### config.mk
export PLATFORM = ihp-sg13g2
export DESIGN_NAME = instr_fetch
export DESIGN_NICKNAME = d
export VERILOG_FILES = /design/src/rtl/instr_fetch.sv
export SDC_FILE = /design/constraint.sdc
export NUM_CORES = 1
export LEC_CHECK = 0
export ABC_AREA = 0
export BUFFER_PORTS_ARGS = -buffer_cell sg13g2_buf_2
export CAP_MARGIN = 20
export CORE_ASPECT_RATIO = 1.25
export CORE_MARGIN = 24
export CORE_UTILIZATION = 55
export CTS_BUF_LIST = sg13g2_buf_8
export CTS_CLUSTER_DIAMETER = 50
export DETAILED_ROUTE_END_ITERATION = 8
export PLACE_DENSITY = 0.93
export SYNTH_ARGS = -nofsm -noshare
export SYNTH_HDL_FRONTEND = slang
export SYNTH_SLANG_ARGS = --single-unit
### constraint.sdc
create_clock -name clk -period 1.4 [get_ports clk]
set_clock_uncertainty 0.15 [all_clocks]
set_input_delay 0.21 -clock clk [delete_from_list [all_inputs] [get_ports clk]]
set_output_delay 0.21 -clock clk [all_outputs]
set_load 0.01 [all_outputs]
### src/rtl/instr_fetch.sv
// instr_fetch: PC owner, imem req/ack fetch, registered instruction to decoder, redirect/flush handling
module instr_fetch #(
    parameter int                  PC_WIDTH = 16,
    parameter logic [PC_WIDTH-1:0] RESET_PC = '0
) (
    input  logic                clk,
    input  logic                rst_n,
    output logic                imem_req,
    output logic [PC_WIDTH-1:0] imem_addr,
    input  logic                imem_ack,
    input  logic [15:0]         imem_rdata,
    input  logic                redirect_valid,
    input  logic [PC_WIDTH-1:0] redirect_pc,
    output logic                instr_valid,
    input  logic                instr_ready,
    output logic [15:0]         instr,
    output logic [4:0]          opcode,
    output logic [PC_WIDTH-1:0] instr_pc
);
    typedef enum logic [1:0] {IDLE, FETCH, FLUSH, HOLD} state_t;

    state_t              state;
    logic [PC_WIDTH-1:0] fetch_pc;
    logic [PC_WIDTH-1:0] pend_pc;

    assign imem_addr = fetch_pc;
    assign opcode    = instr[15:11];

    // Fetch FSM; a request in flight is never abandoned, so redirects during it are parked in pend_pc
    always_ff @(posedge clk or negedge rst_n) begin
        if (!rst_n) begin
            state       <= IDLE;
            imem_req    <= 1'b0;
            instr_valid <= 1'b0;
            fetch_pc    <= RESET_PC;
            pend_pc     <= RESET_PC;
            instr       <= 16'h0000;
            instr_pc    <= '0;
        end else begin
            case (state)
                IDLE: begin
                    state    <= FETCH;
                    imem_req <= 1'b1;
                end
                FETCH: begin
                    if (imem_ack && redirect_valid) begin
                        fetch_pc <= redirect_pc;
                    end else if (imem_ack) begin
                        instr       <= imem_rdata;
                        instr_pc    <= fetch_pc;
                        fetch_pc    <= fetch_pc + 1'b1;
                        imem_req    <= 1'b0;
                        instr_valid <= 1'b1;
                        state       <= HOLD;
                    end else if (redirect_valid) begin
                        pend_pc <= redirect_pc;
                        state   <= FLUSH;
                    end
                end
                FLUSH: begin
                    if (imem_ack) begin
                        fetch_pc <= redirect_valid ? redirect_pc : pend_pc;
                        state    <= FETCH;
                    end else if (redirect_valid) begin
                        pend_pc <= redirect_pc;
                    end
                end
                HOLD: begin
                    if (redirect_valid || instr_ready) begin
                        fetch_pc    <= redirect_valid ? redirect_pc : fetch_pc;
                        imem_req    <= 1'b1;
                        instr_valid <= 1'b0;
                        state       <= FETCH;
                    end
                end
                default: begin
                    state    <= IDLE;
                    imem_req <= 1'b0;
                end
            endcase
        end
    end
endmodule

### ihp-sg13g2_excerpts/config.mk
# From ihp-sg13g2/config.mk (excerpt)
# A value set with ?= is a default, which the design's own settings replace.
export DONT_USE_CELLS += \
sg13g2_lgcp_1 \
sg13g2_sighold \
sg13g2_slgcp_1 \
sg13g2_dfrbp_2
export CORE_MARGIN ?= 17.5
export PLACE_DENSITY ?= 0.65
export MIN_ROUTING_LAYER    ?= Metal2
export MAX_ROUTING_LAYER    ?= Metal5
### ihp-sg13g2_excerpts/tech.lef
# From ihp-sg13g2/lef/sg13g2_tech.lef (excerpt)
LAYER Metal1
  TYPE ROUTING ;
  DIRECTION HORIZONTAL ;
  PITCH 0.42 ;
  WIDTH 0.16 ;
END Metal1
LAYER Metal2
  TYPE ROUTING ;
  DIRECTION VERTICAL ;
  PITCH 0.48 ;
  WIDTH 0.20 ;
END Metal2
LAYER Metal3
  TYPE ROUTING ;
  DIRECTION HORIZONTAL ;
  PITCH 0.42 ;
  WIDTH 0.20 ;
END Metal3
LAYER Metal4
  TYPE ROUTING ;
  DIRECTION VERTICAL ;
  PITCH 0.48 ;
  WIDTH 0.20 ;
END Metal4
LAYER Metal5
  TYPE ROUTING ;
  DIRECTION HORIZONTAL ;
  PITCH 0.42 ;
  WIDTH 0.20 ;
END Metal5
# From ihp-sg13g2/lef/sg13g2_stdcell.lef (excerpt)
SITE CoreSite
  CLASS CORE ;
  SIZE 0.48 BY 3.78 ;
END CoreSite
### ihp-sg13g2_excerpts/setRC.tcl
# From ihp-sg13g2/setRC.tcl (excerpt)
# kohm/um and pF/um, for estimates until the routed wires are extracted.
set_layer_rc -layer Metal2 -resistance 2.53519E-03 -capacitance 1.69121E-04
set_layer_rc -layer Metal3 -resistance 1.54329E-03 -capacitance 1.82832E-04
set_layer_rc -layer Metal4 -resistance 6.31424E-04 -capacitance 1.66454E-04
set_layer_rc -layer Metal5 -resistance 6.84051E-04 -capacitance 8.57431E-05
set_wire_rc -signal -resistance 2.07259E-03 -capacitance 1.73072E-04
set_wire_rc -clock -resistance 2.48603E-03 -capacitance 1.44812E-04
### ihp-sg13g2_excerpts/cells.lib
/* Excerpt of the cell library that the flow read, with its values unchanged. It holds, for a
   selection of cell families, the type with the most total area after synthesis (run 1). It also
   covers part of the worst setup path after synthesis (run 1). Delay tables are given for some arcs
   of that path, cut to the rows and columns near its slews and loads. The other tables are samples,
   cut to their first index points. Other cells, attributes and tables are omitted. */
/* ihp-sg13g2/lib/sg13g2_stdcell_typ_1p20V_25C.lib */
library (sg13g2_stdcell_typ_1p20V_25C) {
  delay_model : table_lookup;
  capacitive_load_unit (1,pf);
  leakage_power_unit : "1pW";
  time_unit : "1ns";
  voltage_unit : "1V";
  input_threshold_pct_fall : 50;
  input_threshold_pct_rise : 50;
  nom_temperature : 25;
  nom_voltage : 1.2;
  output_threshold_pct_fall : 50;
  output_threshold_pct_rise : 50;
  slew_lower_threshold_pct_fall : 20;
  slew_lower_threshold_pct_rise : 20;
  slew_upper_threshold_pct_fall : 80;
  slew_upper_threshold_pct_rise : 80;
  operating_conditions (sg13g2_stdcell_typ_1p20V_25C) {
    process : 1;
    temperature : 25;
    voltage : 1.2;
  }
  power_lut_template (POWER_7x7ds1) {
    variable_1 : input_transition_time;
    variable_2 : total_output_net_capacitance;
  }
  lu_table_template (TIMING_DELAY_7x7ds1) {
    variable_1 : input_net_transition;
    variable_2 : total_output_net_capacitance;
  }
  power_lut_template (passive_POWER_7x1ds1) {
    variable_1 : input_transition_time;
  }
  cell (sg13g2_dfrbpq_1) {
    area : 48.9888;
    cell_leakage_power : 510.516;
    pin (Q) {
      direction : "output";
      function : "IQ";
      max_capacitance : 0.3;
      timing () {
        related_pin : "CLK";
        timing_sense : non_unate;
        timing_type : rising_edge;
        cell_rise (TIMING_DELAY_7x7ds1) {
          index_1 ("0.0186, 0.0966, 0.174");
          index_2 ("0.001, 0.0234, 0.039, 0.0648");
          values ( \
            "0.156312, 0.221556, 0.264872, 0.336742", \
            "0.193883, 0.259702, 0.303134, 0.374646", \
            "0.219552, 0.28525, 0.328671, 0.400172" \
          );
        }
      }
    }
    pin (CLK) {
      direction : "input";
      capacitance : 0.00276968;
      rise_capacitance : 0.00296935;
      fall_capacitance : 0.00253673;
      internal_power () {
        rise_power (passive_POWER_7x1ds1) {
          index_1 ("0.0186, 0.0966");
          values ( \
            "0.0110468, 0.0106605" \
          );
        }
      }
    }
    pin (D) {
      direction : "input";
      capacitance : 0.00141962;
      rise_capacitance : 0.00140953;
      fall_capacitance : 0.00142972;
    }
    pin (RESET_B) {
      direction : "input";
      capacitance : 0.00508666;
      rise_capacitance : 0.00509659;
      fall_capacitance : 0.00507838;
    }
    ff (IQ,IQN) {
      clear : "RESET_B'";
      clocked_on : "CLK";
      next_state : "D";
    }
  }
  cell (sg13g2_mux2_1) {
    area : 18.144;
    cell_leakage_power : 246.339;
    pin (X) {
      direction : "output";
      function : "(!S*A0)+(S*A1)";
      max_capacitance : 0.3;
      internal_power () {
        related_pin : "S";
        rise_power (POWER_7x7ds1) {
          index_1 ("0.0186, 0.0966");
          index_2 ("0.001, 0.0234");
          values ( \
            "0.00907677, 0.00945737", \
            "0.00898543, 0.00934673" \
          );
        }
      }
    }
    pin (A0) {
      direction : "input";
      capacitance : 0.00278055;
      rise_capacitance : 0.00282301;
      fall_capacitance : 0.00273808;
    }
    pin (A1) {
      direction : "input";
      capacitance : 0.00288461;
      rise_capacitance : 0.0029269;
      fall_capacitance : 0.00284232;
    }
    pin (S) {
      direction : "input";
      capacitance : 0.00505031;
      rise_capacitance : 0.00509659;
      fall_capacitance : 0.00500403;
    }
  }
  cell (sg13g2_nand4_1) {
    area : 10.8864;
    pin (Y) {
      direction : "output";
      function : "!(A*B*C*D)";
      max_capacitance : 0.3;
      timing () {
        related_pin : "A";
        timing_sense : negative_unate;
        timing_type : combinational;
        cell_rise (TIMING_DELAY_7x7ds1) {
          index_1 ("0.0186, 0.0966");
          index_2 ("0.001, 0.0234");
          values ( \
            "0.0272544, 0.0907524", \
            "0.0525253, 0.133998" \
          );
        }
      }
    }
    pin (A) {
      direction : "input";
      capacitance : 0.00287103;
      rise_capacitance : 0.00290247;
      fall_capacitance : 0.00283958;
    }
    pin (B) {
      direction : "input";
      capacitance : 0.00301034;
      rise_capacitance : 0.00310698;
      fall_capacitance : 0.00291369;
    }
    pin (C) {
      direction : "input";
      capacitance : 0.00302907;
      rise_capacitance : 0.00313842;
      fall_capacitance : 0.00291972;
    }
    pin (D) {
      direction : "input";
      capacitance : 0.00299934;
      rise_capacitance : 0.00312127;
      fall_capacitance : 0.00287742;
    }
  }
  cell (sg13g2_nor2_2) {
    area : 10.8864;
    pin (Y) {
      direction : "output";
      function : "!(A+B)";
      max_capacitance : 0.3;
      timing () {
        related_pin : "A";
        timing_sense : negative_unate;
        timing_type : combinational;
        cell_rise (TIMING_DELAY_7x7ds1) {
          index_1 ("0.174, 0.3294");
          index_2 ("0.0234, 0.039");
          values ( \
            "0.16073, 0.209575", \
            "0.198483, 0.254663" \
          );
        }
      }
    }
    pin (A) {
      direction : "input";
      capacitance : 0.00580332;
      rise_capacitance : 0.0057576;
      fall_capacitance : 0.00584904;
    }
    pin (B) {
      direction : "input";
      capacitance : 0.00560432;
      rise_capacitance : 0.00575112;
      fall_capacitance : 0.00545751;
    }
  }
  cell (sg13g2_o21ai_1) {
    area : 9.072;
    cell_leakage_power : 126.64;
    pin (Y) {
      direction : "output";
      function : "!((A1+A2)*B1)";
      max_capacitance : 0.3;
    }
    pin (A1) {
      direction : "input";
      capacitance : 0.00337155;
      rise_capacitance : 0.00346418;
      fall_capacitance : 0.00327892;
    }
    pin (A2) {
      direction : "input";
      capacitance : 0.0033406;
      rise_capacitance : 0.00352754;
      fall_capacitance : 0.00315366;
    }
    pin (B1) {
      direction : "input";
      capacitance : 0.00320963;
      rise_capacitance : 0.00329962;
      fall_capacitance : 0.00311964;
    }
  }
  cell (sg13g2_or4_1) {
    area : 14.5152;
    pin (X) {
      direction : "output";
      function : "(A+B+C+D)";
      max_capacitance : 0.3;
      timing () {
        related_pin : "C";
        timing_sense : positive_unate;
        timing_type : combinational;
        cell_fall (TIMING_DELAY_7x7ds1) {
          index_1 ("0.0186, 0.0966, 0.174, 0.3294");
          index_2 ("0.001, 0.0234");
          values ( \
            "0.166238, 0.252877", \
            "0.191865, 0.279143", \
            "0.213231, 0.301363", \
            "0.247228, 0.338341" \
          );
        }
      }
    }
    pin (A) {
      direction : "input";
      capacitance : 0.00258785;
      rise_capacitance : 0.00260102;
      fall_capacitance : 0.00257468;
    }
    pin (B) {
      direction : "input";
      capacitance : 0.00249715;
      rise_capacitance : 0.00253225;
      fall_capacitance : 0.00246206;
    }
    pin (C) {
      direction : "input";
      capacitance : 0.00246439;
      rise_capacitance : 0.00251537;
      fall_capacitance : 0.00241342;
    }
    pin (D) {
      direction : "input";
      capacitance : 0.00238229;
      rise_capacitance : 0.00248657;
      fall_capacitance : 0.00227801;
    }
  }
}
The excerpt's cells in the synthesized netlist (run 1)
{ "synth_cell_usage": {"columns": ["lib_cell", "count", "total_area_um2"], "rows": [
  ["dfrbpq_1", 68, 3331.2],
  ["mux2_1", 50, 907.2],
  ["o21ai_1", 33, 299.4],
  ["nand4_1", 2, 21.8],
  ["nor2_2", 2, 21.8],
  ["or4_1", 1, 14.5],
  ["types not in the excerpt (24)", 137, 1326.2],
  ["all cells", 293, 5922.1]
]} }

Worst setup path after synthesis (run 1), arc by arc
No wires, ideal clock.
{ "synth_launch": {"kind": "flip-flop to flip-flop", "launch_clock_arrival_ns": 0.0000} }
{ "synth_path_arcs": {"columns": ["lib_cell", "pins", "edge_in_out", "in_slew_ns", "fanout", "load_cap_pF", "cell_delay_ns"], "rows": [
  ["dfrbpq_1", "CLK -> Q", "rise -> rise", 0.0000, 9, 0.0340, 0.2419],
  ["nand4_1", "B -> Y", "rise -> fall", 0.1455, 4, 0.0142, 0.2216],
  ["nor2_2", "A -> Y", "fall -> rise", 0.1979, 10, 0.0293, 0.1855],
  ["nand3_1", "B -> Y", "rise -> fall", 0.1527, 3, 0.0083, 0.1418],
  ["or4_1", "C -> X", "fall -> fall", 0.1054, 1, 0.0028, 0.2015],
  ["nand4_1", "A -> Y", "fall -> rise", 0.0419, 1, 0.0014, 0.0361]
]} }
{ "synth_capture": {"arrival_ns": 1.0283, "required_ns": 1.1293, "slack_ns": 0.1010} }

==> flow_summary.toml, run 1 <==
[place]
hpwl_mm = 10.5
dp_worst_setup_slack_ps = 19.0
gp_congestion = 0.523
port_buffers = 91

[critical_path]
crit_buf_inv = 0
cp-end-kind = "register"
max_stage_delay_ps = 260
critPathKind = "reg2reg"
cp_slowest_cell = "and4_1"
worst_ep_required_time_ps = 1360
path_delay_family = "simple AND/OR/NAND/NOR gates"
critPathLaunchType = "register"
arrival_ps = 1290
crit_fanout = 5
cp_cell_sequence = "and4_1 -> and3_1 -> nand3_1 -> or4_1 -> nand4_1"

[die]
num_tap_cells = 0
start_util_pct = 56.4
die_h_um = 164
core_mm2 = 0.0105
core.rowCount = 30
fp.dieW_um = 141
dieArea_mm2 = 0.0231
io_pins = 92

[timing]
setup_tns_ps = 0
setup_slack_ps = 72.4
maxSlewViolCount = 0
max_freq_mhz = 753
tightest_slew_ps = 274
slew_headroom_pct = 89.1
fin_crit_sh_pct = 94.8
min_period_ps = 1330
hold_violations = 0
fanout_violations = 1
setup_viol = 0

[power]
p_leak_nw = 249
pwr_density_cell_mw_per_mm2 = 1070
peakVddDrop_mv = 19.6

[clock_network]
cts_tree = "built"
cts_root_buf = "buf_8"
cts_buffers = 17
clock_latency_ps = 230
postCtsHoldBufs = 0
clk_pin_slew_ps = 30
clockBufferDepth = 2
cts_htree_levels = 4
clock-sinks = 68

[job]
maxCapViolCount = 0

[routing]
firstDrtPassIters = 4
avgViaCountPerCell = 6.39
drt_first_iter_violations = 214
routed_wl_mm = 13.4
num_vias = 2839
wl_metal2_mm = 7.63
wl_metal3_mm = 5.04
wl_metal4_um = 726
drcViolationCount = 0
wire_per_inst_um = 30.2
ant_nets = 0

[run_status]
violations = "fanout limit"
status = "complete, but fails checks"

[logic_synthesis]
synthMuxAreaShare_pct = 15.7
synth_comb_area_leader = "multiplexers"
synth_top_area_share_pct = 56.3
synth_xor_area_share_pct = 0.245
synth_cells = 293
ys_warn_count = 1
postSynthAreaPerCell_um2 = 20.2
synth_most_common_cell = "dfrbpq_1"
syn_area_mm2 = 0.00592
synth_fp_nets = 330
synth-compound-area-share_pct = 11.2
synth_common_cells = "dfrbpq_1, mux2_1, o21ai_1"
synth-seq-cells = 68
synthSimpleGateAreaFrac_pct = 12.5
synth-main-ff-cell = "dfrbpq_1"
synth_seq_area_share_pct = 56.3
synth_cell_types = 30
netlist_top_cells_area = "dfrbpq_1, mux2_1, o21ai_1"
synth_top_area_cell = "dfrbpq_1"

[grt]
antenna_found_initial = 0
gr-usage-all-layers_pct = 8.26
grt_max_degree = 17
grt_pass1_vias = 2892
grt_pass1_wl_mm = 20.5
grt_overflow = 0

[worst_hold_path]
min_path_type = "in2reg"

[layout]
fin_nets = 471
fill_cells = 442
n_antenna_cell = 0
drive_above_1_share_pct = 31.1
syn_to_final_growth_pct = 26.9
## cells in the final DEF, fill, tap and decap left out
cell type	Yosys	routed
a21o_2	0	1
a21oi_1	13	12
a21oi_2	0	1
a221oi_1	13	13
a22oi_1	4	4
and2_1	10	9
and2_2	0	1
and3_1	4	4
and4_1	2	2
buf_1	13	37
buf_2	7	104
buf_8	1	22
dfrbpq_1	68	67
dfrbpq_2	0	1
inv_1	4	16
mux2_1	50	50
mux2_2	1	1
nand2_1	10	10
nand2b_1	6	5
nand2b_2	1	2
nand3_1	6	6
nand4_1	2	2
nor2_1	13	12
nor2_2	2	3
nor2b_1	6	5
nor2b_2	0	1
nor3_1	13	13
nor4_1	1	1
o21ai_1	33	33
or2_1	3	3
or2_2	1	1
or4_1	1	1
xnor2_1	1	1
## per-stage QoR
step           utilization (%)  power [mW]  hold WS, ps  instances  area (µm²)
6_report                  71.6        8.01         25.7        444        7520
5_1_grt                   71.6        8.44         7.90        444        7520
4_1_cts                   71.2        8.02         16.0        442        7480
3_5_place_dp              66.6        6.53          146        413        7000
3_3_place_gp              66.6        6.40          145        413        7000
2_1_floorplan                -        5.43          147        293        5920
## metal layers
layer	vias up	share of wire (%)	global-route usage, %
Metal3	126	38	10.8
Metal5	-	0.075	0
Metal2	1298	57	23.1
Metal1	1411	-	-
Metal4	4	5.4	0.733
## sequential cells by signal, summed over array words and instances (netlist names)
signal,cells
instr_pc,16
imem_addr,16
imem_req,1
instr,16
pend_pc,16
instr_valid,1
state,2
## layout make-up
| class | instances | area, µm² | share of cell area, % |
|---|---|---|---|
| Clock inverter | 12 | 65.3 | 0.869 |
| Sequential cell | 68 | 3330 | 44.3 |
| Multi-Input combinational cell | 197 | 2370 | 31.5 |
| Timing Repair Buffer | 146 | 1330 | 17.7 |
| Clock buffer | 17 | 401 | 5.33 |
| Inverter | 4 | 21.8 | 0.290 |
## worst reg2reg max path: cells and delay by family (launching register included)
family           cells  stage delay, ps
and+or+nand+nor      5             830
DFF                  1             230
## power by group
group          internal [mW]  switching, mW  total [mW]
Sequential              3.90          0.412        4.32
Clock                  0.907          0.554        1.46
Combinational           1.14           1.09        2.23
Total                   5.95           2.06        8.01
## what timing repair did
action,CTS,global route
pin swaps,1,2
resized for setup,3,10
setup buffers,0,2
endpoints found under the hold margin,0,0
gates cloned,0,0
setup endpoints to repair,2,20
## worst paths after layout
path | startpoint | to | slack, ps | depth (start not counted)
max in group asynchronous | rst_n | instr[1] | 590 | 3
min in group asynchronous | rst_n | instr[13] | 60 | 1
hold / removal | imem_rdata[3] | instr[3] | 30 | 2
hold reg to reg | instr_valid | instr_valid | 150 | 2
setup / recovery | imem_addr[10] | imem_addr[15] | 70 | 5
setup reg to reg | imem_addr[10] | imem_addr[15] | 70 | 5
## kinds of logic (layout without fill, tap and decap cells)
| group | after synthesis | in the layout |
|---|---|---|
| simple gates | 81 | 81 |
| flops | 68 | 68 |
| compound gates | 64 | 64 |
| mux | 51 | 51 |
| buf+inv | 28 | 179 |
| xor+xnor | 1 | 1 |
No activity file was read; power rests on OpenSTA's default activity.
==> run 2, diff against run 1 <==
--- a/config.mk
+++ b/config.mk
@@ -7,14 +7,14 @@
 export LEC_CHECK = 0
 export ABC_AREA = 0
 export BUFFER_PORTS_ARGS = -buffer_cell sg13g2_buf_2
-export CAP_MARGIN = 20
+export CAP_MARGIN = 15
 export CORE_ASPECT_RATIO = 1.25
 export CORE_MARGIN = 24
-export CORE_UTILIZATION = 55
+export CORE_UTILIZATION = 40
 export CTS_BUF_LIST = sg13g2_buf_8
 export CTS_CLUSTER_DIAMETER = 50
 export DETAILED_ROUTE_END_ITERATION = 8
-export PLACE_DENSITY = 0.93
+export PLACE_DENSITY = 0.73
 export SYNTH_ARGS = -nofsm -noshare
 export SYNTH_HDL_FRONTEND = slang
 export SYNTH_SLANG_ARGS = --single-unit
==> run 2 against run 1 <==
Net effect:
- sequential share of layout area grew 0.097 points
- final area shrank 0.22%
- sequential cell count is the same
- the flow still finishes with violations (fanout limit)
==> flow_summary.toml, run 2 (synthesis results as in run 1) <==
[timing]
hold_violations = 0
maxSlewViolCount = 0
min_period_ps = 1310
fin_crit_sh_pct = 93.6
tightest_slew_ps = 236
setup_viol = 0
setup_slack_ps = 89.5
slew_headroom_pct = 90.6
max_freq_mhz = 763
fanout_violations = 1

[run_status]
violations = "fanout limit"
status = "complete, but fails checks"

[die]
fp.dieW_um = 157
core_mm2 = 0.0144
start_util_pct = 41.3
io_pins = 92
num_tap_cells = 0
core.rowCount = 35
die_h_um = 184
dieArea_mm2 = 0.0289

[critical_path]
worst_ep_required_time_ps = 1350
cp-end-kind = "register"
critPathKind = "reg2reg"
crit_fanout = 7
critPathLaunchType = "register"
arrival_ps = 1260

[routing]
routed_wl_mm = 12.9
wl_metal2_mm = 7.49
avgViaCountPerCell = 6.11
drcViolationCount = 0
ant_nets = 0
wl_metal4_um = 502
wire_per_inst_um = 28.6
wl_metal3_mm = 4.95
firstDrtPassIters = 4
num_vias = 2763
drt_first_iter_violations = 178

[power]
peakVddDrop_mv = 9.89
total_power_mw = 7.91
p_leak_nw = 478
pwr_density_cell_mw_per_mm2 = 1050

[place]
post-place-cells = 418
port_buffers = 91
hpwl_mm = 10.2
dp_worst_setup_slack_ps = 79.1
gp_congestion = 0.486

[layout]
final_cells = 452
most-common-layout-cells = "buf_2, dfrbpq_1, buf_1"
n_antenna_cell = 0
syn_to_final_growth_pct = 26.7
drive_above_1_share_pct = 28.3
final_util_pct = 52.3
fin_nets = 479
final_common_cell = "buf_2"

[clock_network]
clock_latency_ps = 220
cts_buffers = 17
cts_tree = "built"
cts_root_buf = "buf_8"
clockBufferDepth = 2
clk_pin_slew_ps = 30
postCtsHoldBufs = 0
cts_htree_levels = 4
clock-sinks = 68

[grt]
grt_max_degree = 17
gr-usage-all-layers_pct = 6.18
grt_pass1_vias = 2818
grt_overflow = 0
grt_pass1_wl_mm = 19.6
antenna_found_initial = 0

[worst_hold_path]
min_path_type = "in2reg"

[job]
maxCapViolCount = 0
## run 2: final timing paths
kind	from	to	slack [ps]	cells after the start
min reg2reg	instr_pc[8]	instr_pc[8]	160	1
max	imem_addr[4]	imem_addr[15]	90	5
max in group asynchronous	rst_n	instr[3]	610	3
max reg2reg	imem_addr[4]	imem_addr[15]	90	5
min	imem_rdata[11]	instr[11]	30	2
min in group asynchronous	rst_n	instr_pc[6]	60	1
## run 2: timing repair
| item | in CTS | in global routing |
|---|---|---|
| resized for setup | 0 | 5 |
| endpoints found under the setup margin | 0 | 14 |
| setup buffers | 0 | 5 |
## run 2: metrics by stage
step | TNS (ps) | hold slack, ps | instance area (µm²)
floorplan | 0 | 147 | 5920
global placement | 0 | 157 | 6990
detailed placement | 0 | 159 | 6990
CTS | 0 | 14.8 | 7450
global route | -1.73 | 5.11 | 7500
finish | 0 | 28.0 | 7500
## run 2: power by group
| part | internal (mW) | total, mW | switching [mW] |
|---|---|---|---|
| sequential | 3.90 | 4.28 | 0.380 |
| combinational | 1.12 | 2.18 | 1.06 |
| clock | 0.907 | 1.45 | 0.540 |
## run 2: final cells by class
cell class	instances	area (µm²)
inverters	4	21.8
repair buffers	154	1330
clock buffers	17	401
clock inverters	12	65.3
fillers	800	6850
flip-flops and latches	68	3330
multi-input cells	197	2350
## run 2: critical path: stages, from the launching register on
cell	delay, ps
dfrbpq_1	250
nand3_1	170
nor2_2	180
nand3_1	170
or4_1	210
nand4_1	50
## run 2: routing by layer
layer | share of wire [%] | vias up | global-route usage (%)
Metal4 | 3.9 | 0 | 0
Metal2 | 58 | 1256 | 17.3
Metal5 | 0 | - | 0
Metal3 | 38 | 75 | 8.41
Metal1 | - | 1432 | -
==> run 3, diff against run 2 <==
--- a/config.mk
+++ b/config.mk
@@ -15,6 +15,7 @@
 export CTS_CLUSTER_DIAMETER = 50
 export DETAILED_ROUTE_END_ITERATION = 8
 export PLACE_DENSITY = 0.73
+export RECOVER_POWER = 50
 export SYNTH_ARGS = -nofsm -noshare
 export SYNTH_HDL_FRONTEND = slang
 export SYNTH_SLANG_ARGS = --single-unit
==> run 3 against run 2 <==
Net effect:
- the flow still finishes with violations (fanout limit)
- die area stayed put
- maximum frequency is 0.60% lower
- sequential cell count stayed put
- final area is 0.70% lower
- via count is 0.25% lower
- clock power hardly changed
- setup slack worse by 8.0 ps
- sequential share of layout area is 0.31 points higher
- non-clock buffer count stayed put
- routed wire length is 0.38% lower
- register-to-register slack hardly changed
- critical path type unchanged
- critical endpoint unchanged
- highest routed layer is now Metal5
==> flow_summary.toml, run 3 (synthesis results as in run 1) <==
[critical_path]
cp_cell_sequence = "nand3_1 -> nor2_2 -> nand3_1 -> or4_1 -> nand4_1"
cp_slowest_cell = "dfrbpq_1"
crit_top_cell = "nand3_1"
cp-end-kind = "register"
r2r_cells = 5
worst_ep_required_time_ps = 1350
critPathLaunchType = "register"
crit_fanout = 7
max_stage_delay_ps = 250
critPathKind = "reg2reg"
arrival_ps = 1270

[grt]
grt_max_degree = 17
grt_pass1_vias = 2818
antenna_found_initial = 0
gr-usage-all-layers_pct = 6.18
grt_overflow = 0
grt_pass1_wl_mm = 19.6

[run_status]
status = "complete, but fails checks"
violations = "fanout limit"

[routing]
routed_wl_mm = 12.9
drcViolationCount = 0
num_vias = 2756
ant_nets = 0
firstDrtPassIters = 4
avgViaCountPerCell = 6.10
wire_per_inst_um = 28.5
drt_first_iter_violations = 161

[clock_network]
clockBufferDepth = 2
clock-sinks = 68
clock_latency_ps = 220
cts_buffers = 17
cts_tree = "built"
clk_pin_slew_ps = 30
cts_htree_levels = 4
cts_root_buf = "buf_8"

[die]
core_mm2 = 0.0144
die_h_um = 184
start_util_pct = 41.3
io_pins = 92
fp.dieW_um = 157
core.rowCount = 35
dieArea_mm2 = 0.0289
num_tap_cells = 0

[layout]
drive_above_1_share_pct = 21.9
fin_nets = 479
syn_to_final_growth_pct = 25.8
final_util_pct = 51.9
final_common_cell = "buf_1"
final_area_mm2 = 0.00745
fill_cells = 811
most-common-layout-cells = "buf_1, buf_2, dfrbpq_1"
regArea_mm2 = 0.00333
final_cells = 452
n_antenna_cell = 0
multi_input_area_mm2 = 0.00235

[power]
peakVddDrop_mv = 12.4
p_leak_nw = 477
pwr_density_cell_mw_per_mm2 = 1050

[timing]
hold_violations = 0
setup_viol = 0
max_freq_mhz = 758
fin_crit_sh_pct = 94.2
min_period_ps = 1320
tightest_slew_ps = 236
holdWs_ps = 28.8
maxSlewViolCount = 0
slew_headroom_pct = 90.6
fanout_violations = 1
setup_slack_ps = 81.6

[place]
dp_worst_setup_slack_ps = 79.1
port_buffers = 91
place_area_mm2 = 0.00699
hpwl_mm = 10.2
post-place-cells = 418
gp_congestion = 0.486

[worst_hold_path]
min_path_type = "in2reg"
whs_path_depth = 2

[job]
maxCapViolCount = 0
## run 3: cell count changes in the layout (fill, tap and decap cells not counted)
cell   delta
buf_1    +29
buf_2    -29
## run 3: critical path: cells and delay by family (launching register included)
kind	cells	cell delay, ps
AND/OR/NAND/NOR	5	800
flip-flops	1	250
## run 3: final cells by class
class | instances | share of cell area, %
clock buffers | 17 | 5.38
clock inverters | 12 | 0.877
repair buffers | 154 | 17.1
inverters | 4 | 0.292
multi-input cells | 197 | 31.5
flip-flops and latches | 68 | 44.8
## run 3: what timing repair did
action	in CTS	in global routing
setup endpoints to repair	0	14
gates resized for setup	0	5
hold buffers	0	0
setup buffers	0	5
## run 3: path summary, 6_finish.rpt
| path | start | end | slack, ps |
|---|---|---|---|
| setup / recovery | imem_addr[4] | imem_addr[15] | 80 |
| max in group asynchronous | rst_n | pend_pc[15] | 460 |
| hold / removal | imem_rdata[11] | instr[11] | 30 |
| hold reg to reg | instr_pc[8] | instr_pc[8] | 160 |
| min in group asynchronous | rst_n | instr_pc[6] | 120 |
| setup reg to reg | imem_addr[4] | imem_addr[15] | 80 |
## run 3: power breakdown
group,internal [mW],switching [mW],total [mW]
Clock,0.907,0.541,1.45
Sequential,3.90,0.375,4.28
Combinational,1.06,1.06,2.11
## run 3: stage by stage
stage,setup TNS (ps),power [mW]
after floorplan,0,5.43
after global placement,0,6.41
after detailed placement,0,6.47
after CTS,0,7.95
after global routing,-1.77,8.26
final,0,7.84
## run 3: metal layers
metal | global-route usage [%] | wire length (µm)
Metal4 | 0 | 432
Metal3 | 8.41 | 4880
Metal2 | 17.3 | 7560
Metal5 | 0 | 24
